===== src/rtl/gen_reg_file.sv =====
// gen_reg_file: parametrised general-register file with two registered read
// ports, one write port (full / high-half / low-half), error pulses and a
// sequential clear engine.
// Optional macro GEN_REG_BYPASS_EN: a read that hits the address of an accepted
// same-cycle write returns the post-write value instead of the old contents.
//
// state   | meaning
// S_IDLE  | normal operation, clr_req starts a sweep
// S_CLEAR | zeroing reg[r_idx] each cycle, writes rejected, busy=1

module gen_reg_file #(
   parameter int DATA_W   = 20,
   parameter int NUM_REGS = 6,
   parameter int ADDR_W   = 3
) (
   input  logic              clk,
   input  logic              rst_n,
   input  logic              wr_en,
   input  logic [1:0]        wr_sel,
   input  logic [ADDR_W-1:0] wr_addr,
   input  logic [DATA_W-1:0] wr_data,
   output logic              wr_err,
   input  logic              rd0_en,
   input  logic [1:0]        rd0_sel,
   input  logic [ADDR_W-1:0] rd0_addr,
   output logic [DATA_W-1:0] rd0_data,
   output logic              rd0_valid,
   output logic              rd0_err,
   input  logic              rd1_en,
   input  logic [1:0]        rd1_sel,
   input  logic [ADDR_W-1:0] rd1_addr,
   output logic [DATA_W-1:0] rd1_data,
   output logic              rd1_valid,
   output logic              rd1_err,
   input  logic              clr_req,
   output logic              busy
);

   localparam int HALF_W = DATA_W / 2;

   typedef enum logic {S_IDLE, S_CLEAR} state_t;

   state_t            r_state, w_state_nxt;
   logic [ADDR_W-1:0] r_idx, w_idx_nxt;
   logic [DATA_W-1:0] r_regs [NUM_REGS];

   logic              w_wr_ok, w_rd0_ok, w_rd1_ok;
   logic [DATA_W-1:0] w_wr_old, w_wr_new, w_rd0_word, w_rd1_word;

   // Half reads are returned zero-extended in the low half.
   function automatic logic [DATA_W-1:0] f_slice(input logic [DATA_W-1:0] word,
                                                 input logic [1:0] sel);
      case (sel)
         2'b01:   f_slice = {{HALF_W{1'b0}}, word[DATA_W-1:HALF_W]};
         2'b10:   f_slice = {{HALF_W{1'b0}}, word[HALF_W-1:0]};
         default: f_slice = word;
      endcase
   endfunction

   assign busy     = (r_state == S_CLEAR);
   assign w_wr_ok  = wr_en && (int'(wr_addr) < NUM_REGS) && (wr_sel != 2'b11) && !busy;
   assign w_rd0_ok = (int'(rd0_addr) < NUM_REGS) && (rd0_sel != 2'b11);
   assign w_rd1_ok = (int'(rd1_addr) < NUM_REGS) && (rd1_sel != 2'b11);

   // Merge the incoming half with the untouched half of the target register.
   always_comb begin
      w_wr_old = '0;
      if (int'(wr_addr) < NUM_REGS) w_wr_old = r_regs[wr_addr];
      case (wr_sel)
         2'b01:   w_wr_new = {wr_data[HALF_W-1:0], w_wr_old[HALF_W-1:0]};
         2'b10:   w_wr_new = {w_wr_old[DATA_W-1:HALF_W], wr_data[HALF_W-1:0]};
         default: w_wr_new = wr_data;
      endcase
   end

   // Source word for each read port, optionally forwarded from the write.
   always_comb begin
      w_rd0_word = '0;
      w_rd1_word = '0;
      if (w_rd0_ok) w_rd0_word = r_regs[rd0_addr];
      if (w_rd1_ok) w_rd1_word = r_regs[rd1_addr];
`ifdef GEN_REG_BYPASS_EN
      if (w_rd0_ok && w_wr_ok && (rd0_addr == wr_addr)) w_rd0_word = w_wr_new;
      if (w_rd1_ok && w_wr_ok && (rd1_addr == wr_addr)) w_rd1_word = w_wr_new;
`endif
   end

   // Clear FSM state and sweep index.
   always_ff @(posedge clk or negedge rst_n) begin
      if (!rst_n) begin
         r_state <= S_IDLE;
         r_idx   <= '0;
      end else begin
         r_state <= w_state_nxt;
         r_idx   <= w_idx_nxt;
      end
   end

   // Next-state: one register cleared per cycle, leave after the last one.
   always_comb begin
      w_state_nxt = r_state;
      w_idx_nxt   = r_idx;
      case (r_state)
         S_IDLE: begin
            if (clr_req) begin
               w_state_nxt = S_CLEAR;
               w_idx_nxt   = '0;
            end
         end
         S_CLEAR: begin
            w_idx_nxt = r_idx + 1'b1;
            if (r_idx == ADDR_W'(NUM_REGS - 1)) begin
               w_state_nxt = S_IDLE;
               w_idx_nxt   = '0;
            end
         end
         default: w_state_nxt = S_IDLE;
      endcase
   end

   // Register array: sweep has priority, writes cannot be accepted while busy.
   always_ff @(posedge clk or negedge rst_n) begin
      if (!rst_n) begin
         for (int i = 0; i < NUM_REGS; i++) r_regs[i] <= '0;
      end else if (r_state == S_CLEAR) begin
         r_regs[r_idx] <= '0;
      end else if (w_wr_ok) begin
         r_regs[wr_addr] <= w_wr_new;
      end
   end

   // Write rejection pulse.
   always_ff @(posedge clk or negedge rst_n) begin
      if (!rst_n) wr_err <= 1'b0;
      else        wr_err <= wr_en && !w_wr_ok;
   end

   // Read port 0: registered result, data holds when idle.
   always_ff @(posedge clk or negedge rst_n) begin
      if (!rst_n) begin
         rd0_data  <= '0;
         rd0_valid <= 1'b0;
         rd0_err   <= 1'b0;
      end else begin
         rd0_valid <= rd0_en && w_rd0_ok;
         rd0_err   <= rd0_en && !w_rd0_ok;
         if (rd0_en) rd0_data <= w_rd0_ok ? f_slice(w_rd0_word, rd0_sel) : '0;
      end
   end

   // Read port 1: identical to port 0, fully independent.
   always_ff @(posedge clk or negedge rst_n) begin
      if (!rst_n) begin
         rd1_data  <= '0;
         rd1_valid <= 1'b0;
         rd1_err   <= 1'b0;
      end else begin
         rd1_valid <= rd1_en && w_rd1_ok;
         rd1_err   <= rd1_en && !w_rd1_ok;
         if (rd1_en) rd1_data <= w_rd1_ok ? f_slice(w_rd1_word, rd1_sel) : '0;
      end
   end

endmodule


===== config.mk =====
export PLATFORM = asap7
export DESIGN_NAME = gen_reg_file
export DESIGN_NICKNAME = d
export VERILOG_FILES = /design/src/rtl/gen_reg_file.sv
export SDC_FILE = /design/constraint.sdc
export NUM_CORES = 1
export LEC_CHECK = 0
export ABC_AREA = 1
export BUFFER_PORTS_ARGS = -buffer_cell BUFx2_ASAP7_75t_R
export CORE_UTILIZATION = 63
export CORNER = TC
export CTS_BUF_LIST = BUFx8_ASAP7_75t_R
export CTS_CLUSTER_DIAMETER = 30
export CTS_CLUSTER_SIZE = 28
export DETAILED_ROUTE_END_ITERATION = 7
export PLACE_DENSITY_LB_ADDON = 0.05
export SLEW_MARGIN = 20
export SYNTH_ARGS = -nofsm -noshare
export SYNTH_HDL_FRONTEND = slang
export SYNTH_SLANG_ARGS = --single-unit

===== constraint.sdc =====
# times in ps, capacitances in fF
create_clock -name clk -period 280 [get_ports clk]
set_input_delay 14 -clock clk [delete_from_list [all_inputs] [get_ports clk]]
set_output_delay 14 -clock clk [all_outputs]
set_load 3 [all_outputs]

==> impl_results.md, run 1 <==
* Status: finished, final reports clean
* Compound-Gate Fraction of Synth Area at between 30% and 40%
* CP Class: reg -> reg
* Ports at 87
* Post-Syn Instances at 1500
* Flops & latches, synth at 169
* I/O Buffers at 86
* Final setup skew at roughly 6.4 ps
* Avg Cell Area, Syn at 0.126 um^2
* TritonCTS sink count at 169
* Yosys synthesis warning count at 1
* Count leader, synth: NAND2x1
* Drt initial violations at approximately 210
* Root Buffer: BUFx8
* Fin Setup TNS at 0 ps
* Synth top area cells: DFFASRHQNx1, NAND2x1, OAI21x1
* Fin util at 71.4%
* Reg clk slew, reported paths at 22 ps
* Final Cell Area at 210 um^2
* Worst hold slack at 1.58 ps
* Power consumption at 1.87 mW
* Worst path arrival time at 313 ps
* Share of cells above drive strength 1 at 14.3%
* Vias at 14500
* Die area at 373 um^2
* Initial Utilization at 64.3%
* Synth-to-layout area growth at 11.0%
* Worst setup SP type: register
* RSZ-0062 raised after global routing: no
* # rows at 63
* CTS H-tree lvls at 4
* Ant diodes at 0
* Top cells by count, synth: NAND2x1, OAI21x1, INVx1, DFFASRHQNx1, AOI21x1
* Post-synthesis xor/xnor area fraction at 0%
* Worst-Skew Late Latency at 67 ps
* VDD IR max at 4.47 mV
* CP Launch Point: busy
* Post-synthesis simple-gate area fraction at 26.2%
* Vias/cell at approximately 7.7
* Top cell type's share of synthesized area at 33.9%
* P_leak at roughly 160 nW
* Crit end category: register
* Final setup violation count at 0
* Vias in the first global route at 12500
* DRT Wirelength at 4.94 mm
* Achievable Freq at 3720 MHz
* Post_cts resized at 0
* Reg2reg start: busy
* Overall global routing resource usage at between 15 and 20%
* Grt total ovfl at 0
* Avg WL per Cell at 2.61 um
* Cell taking the most area after synthesis: DFFASRHQNx1
* Pre-antenna DRT Iters at 5
* Slew HR at a little under half
* Post-DP HPWL at 3.73 mm
* Clk buf depth at 2
* PD cells at 8920 mW/mm^2
* Worst r2r path cells at 7
* Nets at 1798
* Prevailing post-synth register cell: DFFASRHQNx1
* Clock buffer count from CTS at 17
* Fin crit period at approximately 270 ps
* Final ANT Viol Nets at 0
* Min-delay src: rd0_addr[2]
* Die X at 19.3 um
* Final GP Congestion at around 0.63
* Core area at around 290 um^2
* Post-CTS setup buffer count at 0
* Hold path depth at 4
* Adder-Cell Fraction of Synth Area at 0%
* Seq/Total Area, Yosys at between 30% and 40%
* Slew @ Worst Pin at 170 ps
* Synth unique cells at 31
* Max-cap violations at 0
* Crit-path max FO at 22
* # DRC at 0
* First-pass GRT wire length at 7.39 mm
* Post-DP Area at roughly 200 um^2
* Share of flip-flops with an asynchronous set or reset at 100%
* Die Ht at 19.3 um
* Critical Path RT at 324 ps
* Largest net degree at the start of global routing at about 70
* Hold WC Path Type: in -> reg
* Slew Viols, Final at 0
* Mapped cell area at ~190 um^2
* CTS tree: done
* Largest family of logic cells by synthesized area: compound AO/OA/AOI/OAI gates
* Period utilization at between 90% and 100%
* Hold Fails Final Rpt at 0
[state kept, by name, indices dropped and copies added (netlist names)]
name / flops
r_regs: 120
rd0_data: 20
rd1_data: 20
r_idx: 3
busy: 1
rd0_err: 1
rd0_valid: 1
rd1_err: 1
rd1_valid: 1
wr_err: 1
[layout by cell type, fill, tap and decap left out, types with 23 or more instances in the layout]
master	synthesis	layout
NAND2x1	354	354
OAI21x1	225	225
INVx1	180	180
DFFASRHQNx1	169	169
TIEHIx1	1	169
AOI21x1	121	121
AO21x1	111	111
BUFx2	52	108
NOR2x1	88	88
BUFx3	34	45
NAND3x1	28	28
BUFx6f	17	25
OA21x2	23	23
[repair_timing]
action                                  4_1_cts  5_1_grt
endpoints found under the hold margin       165        0
endpoints found under the setup margin        0        0
hold buffers                                 25        0
[kinds of logic (layout without fill, tap and decap cells)]
logic type             count (synthesis)  after routing
AOI/OAI and AO/OA                    513            513
buffers and inverters                296            396
and+or+nand+nor                      521            521
other                                  1            169
DFF                                  169            169
[power by group]
| part | switching [mW] | total (mW) | leakage, nW | internal (mW) |
|---|---|---|---|---|
| Combinational | 0.543 | 0.769 | 132 | 0.226 |
| Sequential | 0.0510 | 0.591 | 24.3 | 0.540 |
| Clock | 0.275 | 0.511 | 5.37 | 0.236 |
| Total | 0.869 | 1.87 | 162 | 1.00 |
[metrics by stage]
step / setup slack (ps) / cells
final: 11.1 / 1894
after global routing: 1.70 / 1894
after CTS: 15.1 / 1894
after detailed placement: 15.8 / 1839
after global placement: 15.7 / 1839
after floorplan: 24.0 / 1668
[metal layers]
| layer | wire, um | global-route usage [%] | vias to the layer above |
|---|---|---|---|
| M4 | 873 | 5.46 | 81 |
| M3 | 2370 | 32.9 | 1380 |
| M5 | 68 | 2.10 | 6 |
| M7 | 0 | 0 | - |
| M1 | - | - | 5176 |
| M6 | 8 | 0 | 0 |
| M2 | 1620 | 39.8 | 7881 |
[critical path: stages, from the launching register on]
cell         delay, ps
DFFASRHQNx1         73
INVx2               14
AO21x1              22
NOR2x2              30
NAND2x1             30
BUFx6f              40
NAND3x1             19
OAI21x1             11
[worst paths after layout]
path / slack, ps / endpoint
min in group asynchronous: 12 / r_regs[39]
max reg2reg: 11 / r_regs[88]
max in group asynchronous: 197 / r_regs[37]
max: 11 / r_regs[88]
min reg2reg: 58 / rd0_data[12]
min: 2 / rd0_data[8]
[area by class of cell]
type                            count  area (um^2)
Fill cell                        1647         84.1
Multi-Input combinational cell   1034          107
Clock buffer                       18         3.15
Timing Repair Buffer              180         15.8
Sequential cell                   169         64.1
Inverter                          186         8.27
Tap cell                          126         3.67
Tie cell                          169         7.39
Clock inverter                     12        0.962
(Power assumes the default switching activity.)
==> run 2, diff against run 1 <==
--- a/config.mk
+++ b/config.mk
@@ -7,6 +7,7 @@
 export LEC_CHECK = 0
 export ABC_AREA = 1
 export BUFFER_PORTS_ARGS = -buffer_cell BUFx2_ASAP7_75t_R
+export CORE_ASPECT_RATIO = 0.6
 export CORE_UTILIZATION = 63
 export CORNER = TC
 export CTS_BUF_LIST = BUFx8_ASAP7_75t_R
==> run 2 against run 1 <==
- total power is 1.1% higher
- hold slack improved by 3.0 ps
- non-clock buffer count is 6 lower
- register-to-register slack about the same
- critical path type unchanged
==> impl_results.md, run 2 (synthesis gave the netlist of run 1 again) <==
* Status: finished, final reports clean
* # rows at 49 (-22%)
* Initial Utilization at 64.1% (-0.24 points)
* Crit-path max FO at 20 (-9.1%)
* Clk buf depth at 2 (unchanged)
* Clock buffer count from CTS at 17 (unchanged)
* RSZ-0062 raised after global routing: no
* Final Cell Area at 210 um^2 (-0.12%)
* Grt total ovfl at 0 (unchanged)
* Fin Setup TNS at 0 ps (unchanged)
* Worst setup SP type: register
* Period utilization at 96.5% (+0.48 points)
* Final setup violation count at 0 (unchanged)
* Post-DP Area at 203 um^2 (-0.54%)
* Core area at 295 um^2 (+0.38%)
* Final GP Congestion at 0.616 (-2.5%)
* VDD IR max at 5.72 mV (+28%)
* Biggest regs: r_regs (120), rd0_data (20), rd1_data (20)
* M3 wire length at 2.19 mm (-7.5%)
* Largest Register: r_regs
* Worst hold slack at 4.59 ps (+3.01 ps)
* Final WS setup at 9.80 ps (-1.35 ps)
* # DRC at 0 (unchanged)
* WL M2 at 1.71 mm (+5.9%)
* Place WS at 9.70 ps (-6.11 ps)
* Avg WL per Cell at 2.74 um (+5.0%)
* Power consumption at 1.89 mW (+1.1%)
* Filler instances at 1610 (-2.2%)
* Die area at 376 um^2 (+0.61%)
* Drt initial violations at 242 (+16%)
* Root Buffer: BUFx8
* Highest routed metal layer: M6
* First-pass GRT wire length at 7.53 mm (+1.8%)
* I/O Buffers at 86 (unchanged)
* Ant diodes at 0 (unchanged)
* Die X at 24.4 um (+26%)
* Cell Chain, Critical Path: INVx2 -> AO21x1 -> NOR2x2 -> BUFx3 -> NAND2x1 -> BUFx6f -> OAI21x1
* Commonest non-fill, non-tap cell in the layout: NAND2x1
* Hold WC Path Type: in -> reg
* Final setup skew at 5.28 ps (-1.12 ps)
* Placed cell count at 1803 (-2.0%)
* Worst path arrival time at 317 ps (+3 ps)
* TritonCTS sink count at 169 (unchanged)
* Achievable Freq at 3700 MHz (-0.50%)
* Fin util at 71.0% (-0.36 points)
* Fin crit period at 270 ps (+1.35 ps)
* Crit path max-delay family: flip-flops
* Overall global routing resource usage at 16.4% (+0.049 points)
* Max reg flops at 120 (unchanged)
* Post-Layout Cell Count at 1862 (-1.7%)
* PD cells at 9030 mW/mm^2 (+1.3%)
* Max-cap violations at 0 (unchanged)
* Share of cells above drive strength 1 at 14.1% (-0.19 points)
* DRT Wirelength at 5.10 mm (+3.3%)
* Hold Fails Final Rpt at 0 (unchanged)
* CTS tree: done
* Vias in the first global route at 12400 (-0.22%)
* CP bufs+invs at 3 (+1)
* Slew Viols, Final at 0 (unchanged)
* Reg2Reg Setup Slack at 10 ps (about the same)
* Max incr delay on CP at 70 ps (-3 ps)
* Post-DP HPWL at 3.76 mm (+0.93%)
* Largest net degree at the start of global routing at 58 (-18%)
* Vias/cell at 7.91 (+3.2%)
* P_leak at 163 nW (+0.43%)
* Nets at 1792 (-0.33%)
* Synth-to-layout area growth at 10.8%
* CTS H-tree lvls at 4 (unchanged)
* Reg clk slew, reported paths at 20 ps (-2 ps)
* Critical Path RT at 327 ps (+2 ps)
* CP Class: reg -> reg
* Most frequent cells in the layout: NAND2x1, OAI21x1, INVx1
* Ports at 87 (unchanged)
* Slew HR at 42.3% (-4.5 points)
* Final ANT Viol Nets at 0 (unchanged)
* Slew @ Worst Pin at 185 ps (+14.4 ps)
* Crit end category: register
* Worst-Skew Late Latency at 68 ps (about the same)
* Slowest cell on the critical path: DFFASRHQNx1
* Vias at 14700 (+1.4%)
* Pre-antenna DRT Iters at 4 (-1)
* Wire length on M4 at 1.12 mm (+29%)
* Die Ht at 15.4 um (-20%)
[run 2: changes by cell type in the layout (fill, tap and decap cells not counted)]
cell and delta:
BUFx10 +2, BUFx2 -2, BUFx24 +1, BUFx3 -4
BUFx6f -3, CKINVDCx5p33 +2, INVx2 +2, INVx3 -4
INVx4 +2
[run 2: worst paths after layout]
| check | startpoint | to | cells past startpoint |
|---|---|---|---|
| max | busy | r_regs[31] | 7 |
| min | wr_data[4] | r_regs[24] | 4 |
| max reg2reg | busy | r_regs[31] | 7 |
| min reg2reg | rd0_data[15] | rd0_data[15] | 1 |
| max in group asynchronous | rst_n | r_regs[51] | 4 |
| min in group asynchronous | rst_n | r_regs[48] | 4 |
[run 2: power by group]
part           switching, mW  leakage [nW]  internal (mW)
logic                  0.543           133          0.229
clock network          0.292          5.66          0.241
registers             0.0477          24.3          0.540
[run 2: layout make-up]
type	instances	area (um^2)	area share, %
Multi-Input combinational cell	1034	107	50.9
Sequential cell	169	64.1	30.6
Timing Repair Buffer	174	15.7	7.48
Inverter	186	8.27	3.94
Tie cell	169	7.39	3.53
Clock buffer	18	3.15	1.50
Tap cell	98	2.86	1.36
Clock inverter	14	1.60	0.765
[run 2: metal layers]
metal  vias to the layer above  GRT usage, %
M7                           -             0
M3                        1503          28.3
M1                        5166             -
M5                           2          2.08
M2                        7971          42.1
M4                          88          9.16
M6                           0             0
[run 2: what timing repair did]
action                                 CTS  global route
setup buffers                            0             4
setup endpoints to repair                0            32
resized for setup                        0             0
hold buffers                            23             0
endpoints found under the hold margin   77             0
[run 2: worst reg2reg max path, stage by stage (launching register included)]
cell and delay [ps]:
DFFASRHQNx1 70, INVx2 12, AO21x1 29, NOR2x2 27, BUFx3 30, NAND2x1 11
BUFx6f 28, OAI21x1 43
==> run 3, diff against run 2 <==
--- a/config.mk
+++ b/config.mk
@@ -8,7 +8,7 @@
 export ABC_AREA = 1
 export BUFFER_PORTS_ARGS = -buffer_cell BUFx2_ASAP7_75t_R
 export CORE_ASPECT_RATIO = 0.6
-export CORE_UTILIZATION = 63
+export CORE_UTILIZATION = 55
 export CORNER = TC
 export CTS_BUF_LIST = BUFx8_ASAP7_75t_R
 export CTS_CLUSTER_DIAMETER = 30
==> run 3 against run 2 <==
- combinational power is 2% higher
- first-iteration DRC count is 29% higher
- worst setup slack better by 4.8 ps
==> impl_results.md, run 3 (synthesis gave the netlist of run 1 again) <==
* Status: finished, final reports clean
* Final WS setup at 14.6 ps (+4.76 ps)
* Vias in the first global route at 12400 (-0.18%)
* Fin crit period at 265 ps (-4.76 ps)
* Die Ht at 16.4 um (+6.1%)
* Slowest cell on the critical path: DFFASRHQNx1
* Core area at 335 um^2 (+14%)
* Cell depth of the worst setup path at 8 (+1)
* Grt total ovfl at 0 (unchanged)
* Post-DP HPWL at 3.84 mm (+2.0%)
* Largest net degree at the start of global routing at 58 (unchanged)
* DRT Wirelength at 5.29 mm (+3.8%)
* Worst r2r path cells at 8 (+1)
* Crit-path max FO at 10 (-50%)
* Die X at 25.9 um (+6.5%)
* Worst-Skew Late Latency at 69 ps (about the same)
* Die area at 424 um^2 (+13%)
* Ant diodes at 0 (unchanged)
* Vias at 15100 (+2.2%)
* Final ANT Viol Nets at 0 (unchanged)
* Ports at 87 (unchanged)
* Critical Path RT at 329 ps (+2 ps)
* Hold WC Path Type: in -> reg
* # rows at 52 (+6.1%)
* Post_cts resized at 0 (unchanged)
* # DRC at 0 (unchanged)
* Worst setup SP type: register
* PD cells at 9190 mW/mm^2 (+1.7%)
* Final setup skew at 5.78 ps (+0.498 ps)
* Max reg flops at 120 (unchanged)
* Slew Viols, Final at 0 (unchanged)
* I/O Buffers at 86 (unchanged)
* Area occupied by multi-input gates at 107 um^2 (unchanged)
* Achievable Freq at 3770 MHz (+1.8%)
* Share of cells above drive strength 1 at 14.8% (+0.73 points)
* Biggest regs: r_regs (120), rd0_data (20), rd1_data (20)
* Final GP Congestion at 0.609 (-1.1%)
* Final setup violation count at 0 (unchanged)
* Slew HR at 41.8% (-0.51 points)
* Filler instances at 1928 (+20%)
* Most frequent cells in the layout: NAND2x1, OAI21x1, INVx1
* Most frequent CP cell: BUFx3
* Slew @ Worst Pin at 186 ps (+1.64 ps)
* Synth-to-layout area growth at 11.9%
* Reg2Reg Setup Slack at 15 ps (+5 ps)
* Drt initial violations at 312 (+29%)
* Root Buffer: BUFx8
* Fin Setup TNS at 0 ps (unchanged)
* Vias/cell at 8.00 (+1.1%)
* Hold path depth at 4 (unchanged)
* Crit path max-delay family: buffers and inverters
* CTS H-tree lvls at 4 (unchanged)
* Clock buffer count from CTS at 17 (unchanged)
* M3 wire length at 2.29 mm (+4.3%)
* Wire length on M4 at 962 um (-14%)
* Initial Utilization at 56.4% (-7.7 points)
* Reg clk slew, reported paths at 21 ps (about the same)
* Commonest non-fill, non-tap cell in the layout: NAND2x1
* Clk buf depth at 2 (unchanged)
* CP bufs+invs at 3 (unchanged)
* Place WS at 16.0 ps (+6.30 ps)
* Nets at 1806 (+0.78%)
* Period utilization at 94.8% (-1.7 points)
* RSZ-0062 raised after global routing: no
* Hold Fails Final Rpt at 0 (unchanged)
* Worst path arrival time at 314 ps (-2 ps)
* Overall global routing resource usage at 15.1% (-1.3 points)
* VDD IR max at 4.78 mV (-16%)
* Max-cap violations at 0 (unchanged)
* Pre-antenna DRT Iters at 4 (unchanged)
* TritonCTS sink count at 169 (unchanged)
* P_leak at 164 nW (+1.2%)
* WL M2 at 1.97 mm (+15%)
* Register Area at 64.1 um^2 (unchanged)
* Cell Chain, Critical Path: INVx2 -> AO21x1 -> NOR2x2 -> BUFx3 -> AOI21x1 -> BUFx3 -> NAND2x1 -> OAI21x1
* Max incr delay on CP at 67 ps (-3 ps)
* Largest Register: r_regs
* CTS tree: done
* CP Class: reg -> reg
* Avg WL per Cell at 2.81 um (+2.7%)
* First-pass GRT wire length at 7.65 mm (+1.6%)
* Crit end category: register
## run 3: cell count changes in the layout (fill, tap and decap cells not counted), sizes merged
cell	previous run	this run
BUF	192	205
INV	198	197
CKINVDC	2	4
## run 3: final cells by class
cell class	count	share of cell area, %
tap	104	1.43
tie	169	3.49
clock buffer	17	1.40
multi-input combinational	1034	50.3
inverter	186	3.90
clock inverter	15	1.15
sequential	169	30.3
timing repair buffer	188	8.01
## run 3: final timing paths
check / start / endpoint
min in group asynchronous: rst_n / r_regs[36]
worst max register to register: busy / r_regs[72]
max in group asynchronous: rst_n / r_regs[83]
worst min-delay path: rd0_sel[0] / rd0_valid
worst min register to register: rd1_data[12] / rd1_data[12]
worst max-delay path: busy / r_regs[72]
## run 3: tightest hold or removal path, delay by kind of cell
family | cells | cell delay (ps)
buffers and inverters | 2 | 41
AO/OA/AOI/OAI | 1 | 11
AND/OR/NAND/NOR | 1 | 20
## run 3: through the flow
stage	utilization (%)	total power, mW	instances	cell area (um^2)	hold slack (ps)
floorplan	-	1.22	1668	196	-7.16
global placement	60.8	1.37	1817	204	31.6
detailed placement	60.8	1.37	1817	204	31.7
CTS	63.0	1.93	1877	211	0.0320
global route	63.2	2.00	1882	212	1.96
finish	63.2	1.94	1882	212	4.30
## run 3: power by group
part / total [mW] / internal [mW] / switching, mW
logic: 0.791 / 0.237 / 0.553
clock network: 0.566 / 0.242 / 0.325
registers: 0.588 / 0.539 / 0.0487
total: 1.94 / 1.02 / 0.927
## run 3: metal layers
metal	vias to the layer above	share of wire, %	GRT usage, %
M4	78	18	6.58
M6	0	0	0
M3	1428	43	26.5
M7	-	0	0
M1	5194	-	-
M2	8351	37	39.7
M5	0	1.4	1.76
## run 3: timing repair
item | CTS | global route
setup buffers | 0 | 5
hold buffers | 28 | 0
hold endpoints to repair | 115 | 0
endpoints found under the setup margin | 0 | 3
